$ cat src/rtl/countdown_timer_pkg.sv
// countdown_timer_pkg: shared FSM state encoding for the countdown timer.
package countdown_timer_pkg;
    typedef enum logic [1:0] {IDLE, RUN, EXPIRED} state_t;
endpackage

$ cat src/rtl/countdown_timer.sv
// countdown_timer: loadable down-counter with one-shot/periodic expiry, done pulse and status flags.
module countdown_timer
    import countdown_timer_pkg::*;
#(
    parameter int MAX = 15,
    localparam int WIDTH = $clog2(MAX + 1)
) (
    input  logic             clk,
    input  logic             reset,
    input  logic             load,
    input  logic [WIDTH-1:0] load_value,
    input  logic             start,
    input  logic             stop,
    input  logic             enable,
    input  logic             reload_mode,
    output logic [WIDTH-1:0] count,
    output logic             busy,
    output logic             done,
    output logic             expired
);
    localparam logic [WIDTH-1:0] MAX_W = WIDTH'(MAX);

    state_t           state_q, state_d;
    logic [WIDTH-1:0] count_q, count_d, reload_q, reload_d, load_sat;
    logic             done_q, done_d;

    assign load_sat = (int'(load_value) > MAX) ? MAX_W : load_value;

    always_comb begin
        state_d  = state_q;
        count_d  = count_q;
        reload_d = reload_q;
        done_d   = 1'b0;
        if (load) begin
            reload_d = load_sat;
            count_d  = load_sat;
            state_d  = IDLE;
        end else if (stop && state_q == RUN) begin
            state_d = IDLE;
        end else if (start) begin
            case (state_q)
                IDLE:    state_d = (count_q != '0) ? RUN : IDLE;
                EXPIRED: begin
                    state_d = (reload_q != '0) ? RUN : EXPIRED;
                    count_d = (reload_q != '0) ? reload_q : count_q;
                end
                default: count_d = reload_q;
            endcase
        end else if (state_q == RUN && enable) begin
            // Expiry on the 1 -> 0 tick; periodic mode skips 0 and reloads directly.
            if (count_q > 1) begin
                count_d = count_q - 1'b1;
            end else begin
                done_d  = 1'b1;
                count_d = reload_mode ? reload_q : '0;
                state_d = reload_mode ? RUN : EXPIRED;
            end
        end
    end

    always_ff @(posedge clk or posedge reset) begin
        if (reset) begin
            state_q  <= IDLE;
            count_q  <= '0;
            reload_q <= '0;
            done_q   <= 1'b0;
        end else begin
            state_q  <= state_d;
            count_q  <= count_d;
            reload_q <= reload_d;
            done_q   <= done_d;
        end
    end

    assign count   = count_q;
    assign busy    = (state_q == RUN);
    assign expired = (state_q == EXPIRED);
    assign done    = done_q;
endmodule

$ cat config.mk
export PLATFORM = asap7
export DESIGN_NAME = countdown_timer
export DESIGN_NICKNAME = d
export VERILOG_FILES = /design/src/rtl/countdown_timer_pkg.sv /design/src/rtl/countdown_timer.sv
export SDC_FILE = /design/constraint.sdc
export NUM_CORES = 1
export LEC_CHECK = 0
export ABC_AREA = 1
export BUFFER_PORTS_ARGS = -buffer_cell BUFx4_ASAP7_75t_R
export CAP_MARGIN = 20
export CORE_UTILIZATION = 45
export CORNER = BC
export CTS_CLUSTER_DIAMETER = 5
export DETAILED_ROUTE_END_ITERATION = 8
export PLACE_DENSITY_LB_ADDON = 0.15
export SLEW_MARGIN = 10
export SYNTH_ARGS = -nofsm -noshare
export SYNTH_HDL_FRONTEND = slang
export SYNTH_SLANG_ARGS = --single-unit
$ cat constraint.sdc
# times in ps, capacitances in fF
create_clock -name clk -period 210 [get_ports clk]
set_input_delay 10.5 -clock clk [delete_from_list [all_inputs] [get_ports clk]]
set_output_delay 10.5 -clock clk [all_outputs]
set_load 2 [all_outputs]
$ cat asap7_excerpts/config.mk
# Some lines of asap7/config.mk
# The design's config.mk overrides what is set with ?=.
export DONT_USE_CELLS          = *x1p*_ASAP7* *xp*_ASAP7*
export DONT_USE_CELLS          += SDF* ICG*
export PLACE_DENSITY ?= 0.60
export MIN_ROUTING_LAYER       ?= M2
export MIN_CLK_ROUTING_LAYER   ?= M4
export MAX_ROUTING_LAYER       ?= M7
$ cat asap7_excerpts/tech.lef
# Some lines of asap7/lef/asap7_tech_1x_201209.lef
LAYER M2
  TYPE ROUTING ;
  DIRECTION HORIZONTAL ;
  WIDTH 0.018 ;
  PITCH 0.045 0.036 ;
END M2
LAYER M3
  TYPE ROUTING ;
  DIRECTION VERTICAL ;
  PITCH 0.036 ;
  WIDTH 0.018 ;
END M3
LAYER M4
  TYPE ROUTING ;
  DIRECTION HORIZONTAL ;
  PITCH 0.048 ;
  WIDTH 0.024 ;
END M4
LAYER M5
  TYPE ROUTING ;
  DIRECTION VERTICAL ;
  PITCH 0.048 ;
  WIDTH 0.024 ;
END M5
LAYER M6
  TYPE ROUTING ;
  DIRECTION HORIZONTAL ;
  PITCH 0.064 ;
  WIDTH 0.032 ;
END M6
LAYER M7
  TYPE ROUTING ;
  DIRECTION VERTICAL ;
  PITCH 0.064 ;
  WIDTH 0.032 ;
  TYPE ROUTING ;
  DIRECTION VERTICAL ;
END M7
# Some lines of asap7/lef/asap7sc7p5t_28_R_1x_220121a.lef
SITE asap7sc7p5t
  CLASS CORE ;
  SIZE 0.054 BY 0.270 ;
END asap7sc7p5t
$ cat asap7_excerpts/setRC.tcl
# Some lines of asap7/setRC.tcl
# Resistance in kohm and capacitance in fF, per um of wire. Final timing uses extracted values instead.
set_layer_rc -layer M2 -resistance 4.62311E-02 -capacitance 1.84542E-01
set_layer_rc -layer M3 -resistance 3.63251E-02 -capacitance 1.53955E-01
set_layer_rc -layer M4 -resistance 2.03083E-02 -capacitance 1.89434E-01
set_layer_rc -layer M5 -resistance 1.93005E-02 -capacitance 1.71593E-01
set_layer_rc -layer M6 -resistance 1.18619E-02 -capacitance 1.76146E-01
set_layer_rc -layer M7 -resistance 1.25311E-02 -capacitance 1.47030E-01
set_wire_rc -signal -resistance 3.23151E-02 -capacitance 1.73323E-01
set_wire_rc -clock -resistance 5.13971E-02 -capacitance 1.44549E-01
$ cat asap7_excerpts/cells.lib
/* Parts of the Liberty data used for synthesis and timing (excerpt, values as in the source).
   Cells: for some kinds of gate, the type with the most total area after synthesis of run 1. Some
   cells of the worst setup path after synthesis of run 1 are included. Some of that path's arcs
   have their delay table, with only the index points near the path's slews and loads. The other
   tables are samples, cut to their first index points. All files have the units and conditions of
   the first. Other cells, attributes and tables are omitted. */
/* asap7/lib/NLDM/asap7sc7p5t_INVBUF_RVT_FF_nldm_220122.lib.gz */
library (asap7sc7p5t_INVBUF_RVT_FF_nldm_211120) {
  delay_model : table_lookup;
  capacitive_load_unit (1,ff);
  leakage_power_unit : "1pW";
  time_unit : "1ps";
  voltage_unit : "1V";
  nom_temperature : 0;
  nom_voltage : 0.77;
  operating_conditions (PVT_0P77V_0C) {
    process : 1;
    temperature : 0;
    voltage : 0.77;
  }
  lu_table_template (delay_template_7x7_x1) {
    variable_1 : input_net_transition;
    variable_2 : total_output_net_capacitance;
  }
  cell (INVx1_ASAP7_75t_R) {
    area : 0.04374;
    leakage_power () {
      value : 32.6162;
    }
    pin (Y) {
      direction : output;
      function : "!A";
    }
    pin (A) {
      direction : input;
      capacitance : 0.683716;
    }
  }
  cell (INVx2_ASAP7_75t_R) {
    area : 0.05832;
    pin (Y) {
      direction : output;
      function : "!A";
      timing () {
        related_pin : "A";
        timing_sense : negative_unate;
        timing_type : combinational;
        cell_fall (delay_template_7x7_x1) {
          index_1 ("10, 20, 40");
          index_2 ("1.44, 2.88, 5.76");
          values ( \
            "5.5889, 7.70026, 11.1566", \
            "7.02784, 9.84565, 14.151", \
            "8.81972, 12.6278, 18.3764" \
          );
        }
      }
    }
    pin (A) {
      direction : input;
      capacitance : 1.32045;
    }
  }
  cell (INVx3_ASAP7_75t_R) {
    area : 0.0729;
    pin (Y) {
      direction : output;
      function : "!A";
      timing () {
        related_pin : "A";
        timing_sense : negative_unate;
        timing_type : combinational;
        cell_fall (delay_template_7x7_x1) {
          index_1 ("40, 80, 160");
          index_2 ("2.88, 5.76, 11.52");
          values ( \
            "10.3766, 14.8628, 21.7159", \
            "12.9761, 18.9832, 28.1473", \
            "15.8353, 23.78, 36.1412" \
          );
        }
      }
    }
    pin (A) {
      direction : input;
      capacitance : 1.95945;
    }
  }
}
/* asap7/lib/NLDM/asap7sc7p5t_OA_RVT_FF_nldm_211120.lib.gz */
library (asap7sc7p5t_OA_RVT_FF_nldm_211120) {
  lu_table_template (delay_template_7x7_x1) {
    variable_1 : input_net_transition;
    variable_2 : total_output_net_capacitance;
  }
  power_lut_template (power_template_7x7_x1) {
    variable_1 : input_transition_time;
    variable_2 : total_output_net_capacitance;
  }
  cell (OAI21x1_ASAP7_75t_R) {
    area : 0.11664;
    leakage_power () {
      value : 91.5746;
    }
    pin (Y) {
      direction : output;
      function : "(!A1 * !A2) + (!B)";
      timing () {
        related_pin : "A1";
        timing_sense : negative_unate;
        timing_type : combinational;
        cell_rise (delay_template_7x7_x1) {
          index_1 ("10, 20, 40");
          index_2 ("0.72, 1.44");
          values ( \
            "9.12952, 11.0154", \
            "11.6419, 13.9745", \
            "15.0582, 18.0923" \
          );
        }
      }
      internal_power () {
        related_pin : "B";
        when : "(!A1 * A2)";
        rise_power (power_template_7x7_x1) {
          index_1 ("5, 10");
          index_2 ("0.72, 1.44");
          values ( \
            "0.448331, 0.457", \
            "0.437945, 0.443176" \
          );
        }
      }
    }
    pin (A1) {
      direction : input;
      capacitance : 1.23921;
    }
    pin (A2) {
      direction : input;
      capacitance : 1.07892;
    }
    pin (B) {
      direction : input;
      capacitance : 1.37889;
    }
  }
}
/* asap7/lib/NLDM/asap7sc7p5t_SIMPLE_RVT_FF_nldm_211120.lib.gz */
library (asap7sc7p5t_SIMPLE_RVT_FF_nldm_250407) {
  lu_table_template (delay_template_7x7) {
    variable_1 : input_net_transition;
    variable_2 : total_output_net_capacitance;
  }
  cell (NAND2x1_ASAP7_75t_R) {
    area : 0.08748;
    cell_leakage_power : 73.0228;
    leakage_power () {
      value : 73.0228;
    }
    pin (Y) {
      direction : output;
      function : "(!A) + (!B)";
      timing () {
        related_pin : "B";
        timing_sense : negative_unate;
        timing_type : combinational;
        cell_rise (delay_template_7x7) {
          index_1 ("10, 20, 40");
          index_2 ("0.72, 1.44, 2.88, 5.76");
          values ( \
            "7.80387, 9.91639, 13.8902, 21.6295", \
            "10.0462, 12.84, 17.2648, 25.0184", \
            "13.3297, 16.99, 22.7989, 31.8865" \
          );
        }
      }
    }
    pin (A) {
      direction : input;
      capacitance : 1.07898;
    }
    pin (B) {
      direction : input;
      capacitance : 1.08055;
    }
  }
  cell (NOR2x1_ASAP7_75t_R) {
    area : 0.08748;
    cell_leakage_power : 45.8729;
    leakage_power () {
      value : 45.8729;
    }
    pin (Y) {
      direction : output;
      function : "(!A * !B)";
      timing () {
        related_pin : "B";
        timing_sense : negative_unate;
        timing_type : combinational;
        cell_fall (delay_template_7x7) {
          index_1 ("10, 20");
          index_2 ("2.88, 5.76");
          values ( \
            "12.5792, 19.3799", \
            "15.6103, 22.5113" \
          );
        }
      }
    }
    pin (A) {
      direction : input;
      capacitance : 1.08944;
    }
    pin (B) {
      direction : input;
      capacitance : 1.10419;
    }
  }
  cell (NOR2x2_ASAP7_75t_R) {
    area : 0.1458;
    pin (Y) {
      direction : output;
      function : "(!A * !B)";
      timing () {
        related_pin : "A";
        timing_sense : negative_unate;
        timing_type : combinational;
        cell_rise (delay_template_7x7) {
          index_1 ("20, 40, 80");
          index_2 ("1.44, 2.88");
          values ( \
            "9.58337, 11.9701", \
            "11.6661, 14.6001", \
            "14.1402, 18.0453" \
          );
        }
      }
    }
    pin (A) {
      direction : input;
      capacitance : 2.10831;
    }
    pin (B) {
      direction : input;
      capacitance : 2.22658;
    }
  }
}
/* asap7/lib/NLDM/asap7sc7p5t_SEQ_RVT_FF_nldm_220123.lib */
library (asap7sc7p5t_SEQ_RVT_FF_nldm_220123) {
  lu_table_template (delay_template_7x7) {
    variable_1 : input_net_transition;
    variable_2 : total_output_net_capacitance;
  }
  power_lut_template (passive_power_template_7x1) {
    variable_1 : input_transition_time;
  }
  cell (DFFASRHQNx1_ASAP7_75t_R) {
    area : 0.37908;
    leakage_power () {
      value : 190.671;
    }
    pin (QN) {
      direction : output;
      function : "IQN";
      timing () {
        related_pin : "CLK";
        timing_sense : non_unate;
        timing_type : rising_edge;
        cell_rise (delay_template_7x7) {
          index_1 ("5, 10");
          index_2 ("2.88, 5.76");
          values ( \
            "46.3054, 55.9834", \
            "47.8334, 57.5094" \
          );
        }
      }
    }
    pin (CLK) {
      direction : input;
      capacitance : 0.503152;
      internal_power () {
        when : "(!D * !RESETN * !SETN * !QN)";
        rise_power (passive_power_template_7x1) {
          index_1 ("5, 10, 20");
          values ( \
            "0.3345, 0.32966, 0.324972" \
          );
        }
      }
    }
    pin (D) {
      direction : input;
      capacitance : 0.623429;
    }
    pin (RESETN) {
      direction : input;
      capacitance : 0.802909;
    }
    pin (SETN) {
      direction : input;
      capacitance : 1.16446;
    }
    ff (IQN,IQNN) {
      clear : "!SETN";
      clocked_on : "CLK";
      next_state : "!D";
      preset : "!RESETN";
    }
  }
}
# == Cells and area after synthesis of run 1, for the excerpt's cell types ==
# synth_cell_usage
cell_type,count,total_area_um2
DFFASRHQNx1,11,4.170
OAI21x1,18,2.100
NAND2x1,14,1.225
NOR2x1,12,1.050
INVx1,16,0.700
NOR2x2,4,0.583
INVx2,4,0.233
INVx3,1,0.073
types not in the excerpt (13),28,2.814
all cells,108,12.947

# == Worst setup path after synthesis of run 1, arc by arc ==
# No wires, ideal clock.
# synth_launch
kind,register to register
launch_clk_at_ps,0.0
# synth_arcs
cell_type,arc,edges,in_slew_ps,load_fF,cell_delay_ps,t_out_ps
DFFASRHQNx1,CLK -> QN,rise -> rise,0.0,5.70,54.2,54.2
INVx3,A -> Y,rise -> fall,43.5,5.39,14.6,68.9
NAND2x1,B -> Y,fall -> rise,18.3,1.10,11.1,80.0
NOR2x1,B -> Y,rise -> fall,19.8,3.42,16.9,96.8
NAND2x1,B -> Y,fall -> rise,21.5,2.10,15.2,112.0
NAND2x2,A -> Y,rise -> fall,18.2,7.18,14.1,126.2
NOR2x2,A -> Y,fall -> rise,20.8,2.40,11.3,137.4
INVx2,A -> Y,rise -> fall,17.4,3.53,10.2,147.6
OAI21x1,A1 -> Y,fall -> rise,12.6,0.62,9.5,157.2
# synth_path_end
arrival_time_ps,157.2
t_required_ps,194.9
setup_slack_ps,37.8

==> results.md, run 1 <==
* # DRC at 0
* Design area at 16.8 um^2
* H-tree levels at 1
* Most common cell on crit path: NAND2x1
* Die Ht at 7.36 um
* HP Class: in2reg
* DR WL/cell at 1.25 um
* Comb power frac at 53.5%
* Core area at 27.1 um^2
* Cell breakdown of the critical path: INVx3, NAND2x1, NOR2x1, NAND2x1, NAND2x2, NOR2x2, INVx2, OAI21x1
* Worst Setup End Kind: flop
* FMAX at 5440 MHz
* Share of cells above drive strength 1 at 32.2%
* Worst path bufs/invs at 2
* Area of the multi-input gates at 7.64 um^2
* Post-CTS setup buffers at 0
* Syn avg cell area at 0.120 um^2
* TritonCTS clock tree: built
* Int Pwr at 192 uW
* Startpoint Class: flop
* ANT cells at 0
* CP arrival at 200 ps
* Register area share after synthesis at 32.2%
* Top FF cell, synth: DFFASRHQNx1
* Vias per inst at 5.32
* Area Overhead vs Synth at 29.7%
* Switching share of power at 45.1%
* CP max FO at 5
* Synthesized cell area at 12.9 um^2
* Final Setup Violations at 0
* Max-slew violation count at 0
* DRT iter0 DRCs at 28
* Die ar. at 54.2 um^2
* Sink Count at 11
* Final Net Count at 155
* Commonest non-fill, non-tap cell in the layout: OAI21x1
* Max VDD drop at 0.00775 V
* Number of port buffers at 17
* Kind of critical path: reg2reg
* CTS root buf: BUFx2
* Syn Inst Count at 108
* Vias in the first global route at 895
* Critical Path Slowest Stage Cell: DFFASRHQNx1
* Crit path time final at 184 ps
* Initial DRT Pass Iterations at 2
* Final worst slack at 26.3 ps
* Filler Cell Count at 173
* Clock transition at path regs at 17 ps
* Maximum clock path buffer count at 2
* Largest net degree at the start of global routing at 14
* Routed WL at 226 um
* Setup TNS at 0 ps
* I/O pin count at 18
* Leakage at 0.00830 uW
* Post-route ant nets at 0
* Worst-skew pair later-pin latency at 30 ps
* Aggregate global-route resource usage at 5.61%
* RSZ-0062 raised after global routing: false
* P_sw at 158 uW
* Slew HR at 79.0%
* CP delay by family, top: simple AND/OR/NAND/NOR gates
* Most frequent cells in the layout: OAI21x1 (18), BUFx4 (17), INVx1 (16)
* Synth warn at 1
* Worst slew pin tran at 67.1 ps
* Clock power share at 15.4%
* Initial Util at 47.7%
* Status: finished, final reports clean
* # rows at 19
* HPWL after DPL at 190 um
* CP Data Required Time at 226 ps
* Maxcap violations at 0
* Die Wd at 7.36 um
* Seq. cell area at 4.17 um^2
* Final hold vios at 0
* Flop pwr share at 31.2%
* PD cells at 20800 mW/mm^2
* DR vias at 963
* Layout Skew at 2.45 ps
* Yosys cell types at 21
* First-pass GRT wire length at 368 um
* Final worst-path cycle share at 87.5%
* Grt ovf at 0
* Area post-placement at 16.1 um^2
* CTS Buf Count at 3
* Slowest stage delay, CP at 60 ps
* Core Util, Final at 61.9%
* Number of synthesized register bits at 11
* FFs w/ async S/R, synth at 100%
* Post-place setup slack at 31.1 ps
* Placer Congestion at 0.491
logic make-up after synthesis:
kind of cell / synth area share [%]
buffers and inverters: 8.45
and+or+nand+nor: 30.7
other: 0.338
xor gates and xnor gates: 1.24
AOI/OAI and AO/OA: 27.0
DFF: 32.2
cells in the mapped netlist (4+ instances only):
library cell / number / area, um^2
AND2x2: 6 / 0.525
AO21x1: 7 / 0.612
AOI21x1: 5 / 0.583
DFFASRHQNx1: 11 / 4.17
INVx1: 16 / 0.700
INVx2: 4 / 0.233
NAND2x1: 14 / 1.22
NOR2x1: 12 / 1.05
NOR2x2: 4 / 0.583
OAI21x1: 18 / 2.10
power by group through the flow:
stage | sequential [uW] | combinational [uW] | clock, uW
2_1_floorplan | 108 | 146 | 0
3_3_place_gp | 111 | 185 | 0
3_5_place_dp | 111 | 186 | 0
4_1_cts | 109 | 188 | 54.3
5_1_grt | 110 | 195 | 56.6
6_report | 109 | 187 | 53.7
area by class of cell:
type / count / share of cell area [%]
Clock buffer: 4 / 1.74
Tie cell: 11 / 2.86
Multi-Input combinational cell: 74 / 45.5
Sequential cell: 11 / 24.8
Inverter: 21 / 5.99
Timing Repair Buffer: 22 / 12.5
Tap cell: 38 / 6.60
routing by layer:
layer | GRT usage [%] | wire length (um) | part of all wire (%)
M6 | 0 | 0 | 0
M3 | 11.3 | 113 | 50
M5 | 2.39 | 7 | 3.1
M7 | 0 | 0 | 0
M2 | 11.7 | 87 | 38
M4 | 2.09 | 19 | 8.4
final timing paths:
| kind | cells past startpoint | slack [ps] | start | endpoint |
|---|---|---|---|---|
| hold / removal | 3 | 3 | stop | done$_DFF_PP0_ |
| max in group asynchronous | 3 | 186 | reset | count[1]$_DFFE_PP0P_ |
| setup / recovery | 8 | 26 | state_q[0]$_DFFE_PP0P_ | count[1]$_DFFE_PP0P_ |
| hold reg to reg | 1 | 41 | count[3]$_DFFE_PP0P_ | count[3]$_DFFE_PP0P_ |
| setup reg to reg | 8 | 26 | state_q[0]$_DFFE_PP0P_ | count[1]$_DFFE_PP0P_ |
| min in group asynchronous | 3 | 9 | reset | reload_q[1]$_DFFE_PP0P_ |
registers in the layout (all words and copies together) (netlist names):
name and cells:
count 4, reload_q 4, state_q 2, done 1
tightest hold or removal path, delay by kind of cell:
| kind | cells | cell delay (ps) |
|---|---|---|
| buf+inv | 2 | 21 |
| simple gates | 1 | 15 |
repair_timing:
item	in CTS	in global routing
hold buffers	5	0
gates resized for setup	0	0
endpoints found under the hold margin	12	0
through the flow:
stage	std cells	total power [uW]	hold WS (ps)
global route	181	362	2.19
floorplan	118	254	10.1
detailed placement	172	297	30.7
CTS	181	352	2.53
global placement	172	296	30.6
finish	181	350	2.69
Power figures use the tool's default switching activity.
==> run 2, diff against run 1 <==
--- a/config.mk
+++ b/config.mk
@@ -5,7 +5,6 @@
 export SDC_FILE = /design/constraint.sdc
 export NUM_CORES = 1
 export LEC_CHECK = 0
-export ABC_AREA = 1
 export BUFFER_PORTS_ARGS = -buffer_cell BUFx4_ASAP7_75t_R
 export CAP_MARGIN = 20
 export CORE_UTILIZATION = 45
==> results.md, run 2 <==
* Filler Cell Count at 139 (-20%)
* Adder-cell share of the synthesized area at 0% (unchanged)
* FMAX at 5410 MHz (-0.60%)
* Clock transition at path regs at 16 ps (-2 ps)
* Design area at 15.1 um^2 (-10%)
* Placed insts at 152 (-12%)
* Final hold vios at 0 (unchanged)
* Number of synthesized register bits at 11 (unchanged)
* H-tree levels at 1 (unchanged)
* HPWL after DPL at 176 um (-7.3%)
* Critical hold path startpoint: load_value[1]
* Synthesized cell area at 11.5 um^2 (-11%)
* Startpoint Class: flop
* Final Non-Filler Cells at 160 (-12%)
* TritonCTS clock tree: built
* # rows at 18 (-1)
* Kind of critical path: reg2reg
* Post-place setup slack at 28.2 ps (-2.90 ps)
* Share of cells above drive strength 1 at 37.1% (+4.9 points)
* Final worst slack at 25.2 ps (-1.10 ps)
* CP Data Required Time at 227 ps (about the same)
* FFs w/ async S/R, synth at 100% (unchanged)
* Die Wd at 7.07 um (-4.0%)
* DR WL/cell at 1.34 um (+7.1%)
* Worst Setup End Kind: flop
* CTS Buf Count at 3 (unchanged)
* Worst slew pin tran at 68.7 ps (+1.58 ps)
* Xor and xnor area share after synthesis at 0% (-1.2 points)
* Yosys top cell area share at 36.1% (+3.9 points)
* Max-slew violation count at 0 (unchanged)
* Number of port buffers at 17 (unchanged)
* Final Setup Violations at 0 (unchanged)
* CTS resizes at 0 (unchanged)
* Critical Path Slowest Stage Cell: DFFASRHQNx1
* Synth top cells by count: INVx1 (19), DFFASRHQNx1 (11), NAND2x1 (9), OA21x2 (7), AND3x1 (5)
* Yosys top cell by area: DFFASRHQNx1
* Worst path bufs/invs at 0 (-2)
* Area Overhead vs Synth at 30.4%
* Final Net Count at 136 (-12%)
* Placer Congestion at 0.474 (-3.5%)
* Crit path time final at 185 ps (+1.10 ps)
* Core area at 24.4 um^2 (-10%)
* Setup TNS at 0 ps (unchanged)
* Maxcap violations at 0 (unchanged)
* Routed WL at 214 um (-5.3%)
* Sink Count at 11 (unchanged)
* Initial DRT Pass Iterations at 2 (unchanged)
* Worst R2R Setup Slack at 25 ps (about the same)
* Grt ovf at 0 (unchanged)
* CP delay by family, top: compound AO/OA/AOI/OAI gates
* Area post-placement at 14.5 um^2 (-10%)
* Max VDD drop at 0.00595 V (-23%)
* Status: finished, final reports clean
* I/O pin count at 18 (unchanged)
* CTS root buf: BUFx2
* PD cells at 17100 mW/mm^2 (-18%)
* CP arrival at 201 ps (+2 ps)
* ANT cells at 0 (unchanged)
* Synth warn at 1 (unchanged)
* Leakage at 0.00756 uW (-8.9%)
* Post-CTS setup buffers at 0 (unchanged)
* Largest net degree at the start of global routing at 12 (-2)
* Core Util, Final at 61.7% (-0.16 points)
* Commonest non-fill, non-tap cell in the layout: INVx1
* Layout Skew at 1.63 ps (-0.824 ps)
* Main combinational cell family by area after synthesis: simple AND/OR/NAND/NOR gates
* Slowest stage delay, CP at 52 ps (-8 ps)
* Most frequent cells in the layout: INVx1 (19), BUFx4 (17), DFFASRHQNx1 (11), TIEHIx1 (11), NAND2x1 (9)
* Critical Path Source: state_q[0]$_DFFE_PP0P_
* Simple-Gate Fraction of Synth Area at 28.0% (-2.7 points)
* RSZ-0062 raised after global routing: false
* Initial Util at 47.3% (-0.38 points)
* Cell breakdown of the critical path: AND2x4, OA211x2, AO221x1, NAND2x1, OA21x2
* Vias per inst at 5.81 (+9.1%)
* # DRC at 0 (unchanged)
* Compound-Gate Fraction of Synth Area at 23.5% (-3.5 points)
* Register area share after synthesis at 36.1% (+3.9 points)
* Aggregate global-route resource usage at 5.77% (+0.16 points)
* DR vias at 929 (-3.5%)
* Final worst-path cycle share at 88.0% (+0.52 points)
* Worst-skew pair later-pin latency at 30 ps (about the same)
* Syn Inst Count at 90 (-17%)
* Slew HR at 78.5% (-0.50 points)
* Die Ht at 7.07 um (-4.0%)
* Top FF cell, synth: DFFASRHQNx1
* Most instantiated library cell after synthesis: INVx1
* First-pass GRT wire length at 368 um (unchanged)
* Maximum clock path buffer count at 2 (unchanged)
* CP max FO at 8 (+3)
* FF-to-FF Start: state_q[0]$_DFFE_PP0P_
* Syn avg cell area at 0.128 um^2 (+7.0%)
* HP Class: in2reg
* Post-route ant nets at 0 (unchanged)
* Die ar. at 49.9 um^2 (-7.9%)
* Area contributors post-synth: DFFASRHQNx1 (36%), INVx1 (7.2%), NAND2x1 (6.8%)
* Vias in the first global route at 863 (-3.6%)
* Yosys cell types at 30 (+43%)
* DRT iter0 DRCs at 10 (-64%)
## run 2: worst paths after layout
| path | to | depth (start not counted) |
|---|---|---|
| min reg2reg | count[3]$_DFFE_PP0P_ | 1 |
| max reg2reg | count[1]$_DFFE_PP0P_ | 5 |
| max | count[1]$_DFFE_PP0P_ | 5 |
| min in group asynchronous | done$_DFF_PP0_ | 3 |
| max in group asynchronous | reload_q[3]$_DFFE_PP0P_ | 3 |
| min | reload_q[1]$_DFFE_PP0P_ | 2 |
## run 2: timing repair
action                                 4_1_cts  5_1_grt
setup endpoints to repair                    0        0
endpoints found under the hold margin        7        1
hold buffers                                 3        1
## run 2: final cells by class
class	instances	area [um^2]	area share (%)
multi-input combinational	55	5.95	39.5
clock buffer	4	0.292	1.94
timing repair buffer	24	2.29	15.2
inverter	19	0.831	5.52
tie	11	0.481	3.19
sequential	11	4.17	27.7
tap	36	1.05	6.97
## run 2: cells by family after synthesis
| logic type | after synthesis |
|---|---|
| buffers and inverters | 23 |
| other | 1 |
| AO/OA/AOI/OAI | 23 |
| flip-flops | 11 |
| AND/OR/NAND/NOR | 32 |
## run 2: per-layer routing
| metal | vias to the layer above | GRT usage, % | routed length (um) | share of wire [%] |
|---|---|---|---|---|
| M1 | 361 | - | - | - |
| M2 | 503 | 12.7 | 78 | 36 |
| M3 | 52 | 11.0 | 103 | 48 |
| M4 | 13 | 2.42 | 21 | 9.8 |
| M5 | 0 | 2.39 | 10 | 4.7 |
| M6 | 0 | 0 | 0 | 0 |
| M7 | - | 0 | 0 | 0 |
## run 2: report_power, final
group | switching, uW | total (uW) | leakage, uW | internal (uW)
Sequential | 15.0 | 93.7 | 0.00128 | 78.7
Clock | 27.0 | 52.2 | 0.000174 | 25.3
Combinational | 52.7 | 111 | 0.00611 | 58.7
## run 2: through the flow
stage          hold slack [ps]  power, uW
2_1_floorplan             10.1        175
3_3_place_gp              30.1        204
3_5_place_dp              30.3        205
4_1_cts                  0.499        258
5_1_grt                  0.491        266
6_report                  1.11        257
==> run 3, diff against run 2 <==
--- a/config.mk
+++ b/config.mk
@@ -5,6 +5,7 @@
 export SDC_FILE = /design/constraint.sdc
 export NUM_CORES = 1
 export LEC_CHECK = 0
+export ABC_AREA = 1
 export BUFFER_PORTS_ARGS = -buffer_cell BUFx4_ASAP7_75t_R
 export CAP_MARGIN = 20
 export CORE_UTILIZATION = 45
==> constraint.sdc (replaced) <==
# times in ps, capacitances in fF
create_clock -name clk -period 150 [get_ports clk]
set_input_delay 7.5 -clock clk [delete_from_list [all_inputs] [get_ports clk]]
set_output_delay 7.5 -clock clk [all_outputs]
set_load 2 [all_outputs]
==> results.md, run 3 (same netlist as run 1, synthesis figures left out) <==
* Critical hold path startpoint: load_value[2]
* Final Net Count at 183 (+35%)
* Placer Congestion at 0.479 (+1.2%)
* Largest net degree at the start of global routing at 12 (unchanged)
* Clock transition at path regs at 16 ps (about the same)
* M4 wire len at 23 um (+9.5%)
* FF-to-FF Start: state_q[1]$_DFFE_PP0P_
* Filler Cell Count at 151 (+8.6%)
* Slowest stage delay, CP at 54 ps (+2 ps)
* Flop pwr share at 23.4% (-13 points)
* Hold WS at 6.13 ps (+5.01 ps)
* Worst R2R Setup Slack at -14 ps (-40 ps)
* Initial DRT Pass Iterations at 2 (unchanged)
* Share of cells above drive strength 1 at 45.6% (+8.5 points)
* CP Data Required Time at 166 ps (-60 ps)
* Slew HR at 78.5% (about the same)
* Die ar. at 54.2 um^2 (+8.6%)
* HP Class: in2reg
* DRT iter0 DRCs at 6 (-4)
* Setup TNS at -68.2 ps (-68.2 ps)
* Final hold vios at 0 (unchanged)
* Crit path time final at 164 ps (-20.4 ps)
* Hold Crit Endpoint: reload_q[2]$_DFFE_PP0P_
* Violated checks: negative setup slack
* WL M2 at 97 um (+24%)
* Post-place setup slack at -12.3 ps (-40.6 ps)
* Max-slew violation count at 0 (unchanged)
* Die Ht at 7.36 um (+4.2%)
* HPWL after DPL at 211 um (+20%)
* Worst-skew pair later-pin latency at 30 ps (about the same)
* Routed WL at 268 um (+25%)
* Area of the multi-input gates at 7.95 um^2 (+34%)
* Leakage at 0.0113 uW (+49%)
* RSZ-0062 raised after global routing: true
* Clock power share at 12.5% (-7.8 points)
* Final Setup Violations at 7 (+7)
* Reg-to-Reg End: count[3]$_DFFE_PP0P_
* # DRC at 0 (unchanged)
* Core Util, Final at 73.2% (+11 points)
* CTS root buf: BUFx2
* CP max FO at 4 (-4)
* Core area at 27.1 um^2 (+11%)
* Layout Skew at 2.16 ps (+0.528 ps)
* Worst Setup End Kind: flop
* Critical Path Slowest Stage Cell: DFFASRHQNx1
* Area Overhead vs Synth at 53.5%
* Sink Count at 11 (unchanged)
* Final worst-path cycle share at 110% (+22 points)
* Vias in the first global route at 1059 (+23%)
* Worst slew pin tran at 68.8 ps (+0.105 ps)
* I/O pin count at 18 (unchanged)
* DR vias at 1089 (+17%)
* P_sw at 250 uW (+160%)
* PD cells at 29900 mW/mm^2 (+75%)
* Grt ovf at 0 (unchanged)
* Seq. cell area at 4.17 um^2 (unchanged)
* Max VDD drop at 0.0138 V (+130%)
* FMAX at 6080 MHz (+12%)
* Most frequent cells in the layout: BUFx3 (25), OAI21x1 (18), INVx1 (16)
* Post-route ant nets at 0 (unchanged)
* DR WL/cell at 1.28 um (-4.1%)
* Comb power frac at 64.1% (+21 points)
* Startpoint Class: flop
* Routed wl M3 at 138 um (+34%)
* Hold Path Cell Cnt at 3 (+1)
* Commonest non-fill, non-tap cell in the layout: BUFx3
* Initial Util at 47.7% (+0.38 points)
* Maximum clock path buffer count at 2 (unchanged)
* Aggregate global-route resource usage at 6.95% (+1.2 points)
* # rows at 19 (+1)
* CP arrival at 181 ps (-20 ps)
* Worst reg-to-reg path cell count at 7 (+2)
* First-pass GRT wire length at 456 um (+24%)
* H-tree levels at 1 (unchanged)
* ANT cells at 0 (unchanged)
* CTS Buf Count at 3 (unchanged)
* Maxcap violations at 0 (unchanged)
* Int Pwr at 344 uW (+110%)
* Cell breakdown of the critical path: BUFx3, NOR2x2, NAND2x2, AOI21x1, BUFx6f, NOR3x2, OAI21x1
* Status: finished with violations
* Placed insts at 196 (+29%)
* Final Non-Filler Cells at 209 (+31%)
* TritonCTS clock tree: built
* Vias per inst at 5.21 (-10%)
* Kind of critical path: reg2reg
* Final worst slack at -14.4 ps (-39.6 ps)
* Switching share of power at 42.1% (+5.3 points)
* Number of port buffers at 17 (unchanged)
* Die Wd at 7.36 um (+4.2%)
## run 3: cell count changes in the layout (fill, tap and decap cells not counted), moves of 3 or more
cell and delta:
OA21x2 -6, BUFx3 +22, INVx2 +3, NAND2x1 +4
OAI21x1 +18, OR3x1 -4, NOR2x1 +9, AND2x2 +5
INVx1 -3, BUFx6f +5, AND3x1 -4, NOR2x2 +5
AO21x1 +3
## run 3: worst max-delay path by stage
stage | slack [ps] | start | to
finish | -14 | state_q[1]$_DFFE_PP0P_ | count[3]$_DFFE_PP0P_
global route | -19 | state_q[1]$_DFFE_PP0P_ | count[3]$_DFFE_PP0P_
CTS | -12 | state_q[1]$_DFFE_PP0P_ | count[3]$_DFFE_PP0P_
detailed placement | -12 | state_q[1]$_DFFE_PP0P_ | count[3]$_DFFE_PP0P_
global placement | -9 | state_q[1]$_DFFE_PP0P_ | count[3]$_DFFE_PP0P_
floorplan | -22 | state_q[0]$_DFFE_PP0P_ | count[1]$_DFFE_PP0P_
## run 3: final cells by class
| type | count | share of cell area (%) |
|---|---|---|
| multi-input combinational | 74 | 40.0 |
| timing repair buffer | 50 | 24.4 |
| sequential | 11 | 21.0 |
| tap | 38 | 5.58 |
| inverter | 21 | 5.14 |
| tie | 11 | 2.42 |
| clock buffer | 4 | 1.47 |
## run 3: through the flow
| stage | instance area, um^2 | power (uW) |
|---|---|---|
| after floorplan | 13.4 | 355 |
| after global placement | 18.4 | 480 |
| after detailed placement | 18.4 | 484 |
| after CTS | 19.8 | 587 |
| after global routing | 19.9 | 613 |
| final | 19.9 | 594 |
## run 3: per-layer routing
layer  vias to the layer above  track usage, %  part of all wire [%]
M1                         451               -                     -
M5                           0            2.88                   3.4
M3                          40            13.8                    51
M2                         587            14.5                    36
M4                          11            2.74                   8.6
M6                           0               0                     0
M7                           -               0                     0
## run 3: worst max-delay path: cells and delay by family (launching register included)
kind            cells  cell delay, ps
buf+inv             2              41
simple gates        3              26
compound gates      2              28
flops               1              54
## run 3: what timing repair did
action	CTS	global route
resized for setup	6	4
hold buffers	5	0
setup buffers	4	1
pin swaps	10	5
hold endpoints to repair	14	0
endpoints found under the setup margin	7	9
gates cloned	0	0
## run 3: power by group through the flow
stage          logic [uW]  registers (uW)  clock network (uW)
3_5_place_dp          342             141                   0
6_report              381             139                74.2
5_1_grt               396             140                77.6
2_1_floorplan         204             151                   0
4_1_cts               374             139                74.9
3_3_place_gp          339             141                   0
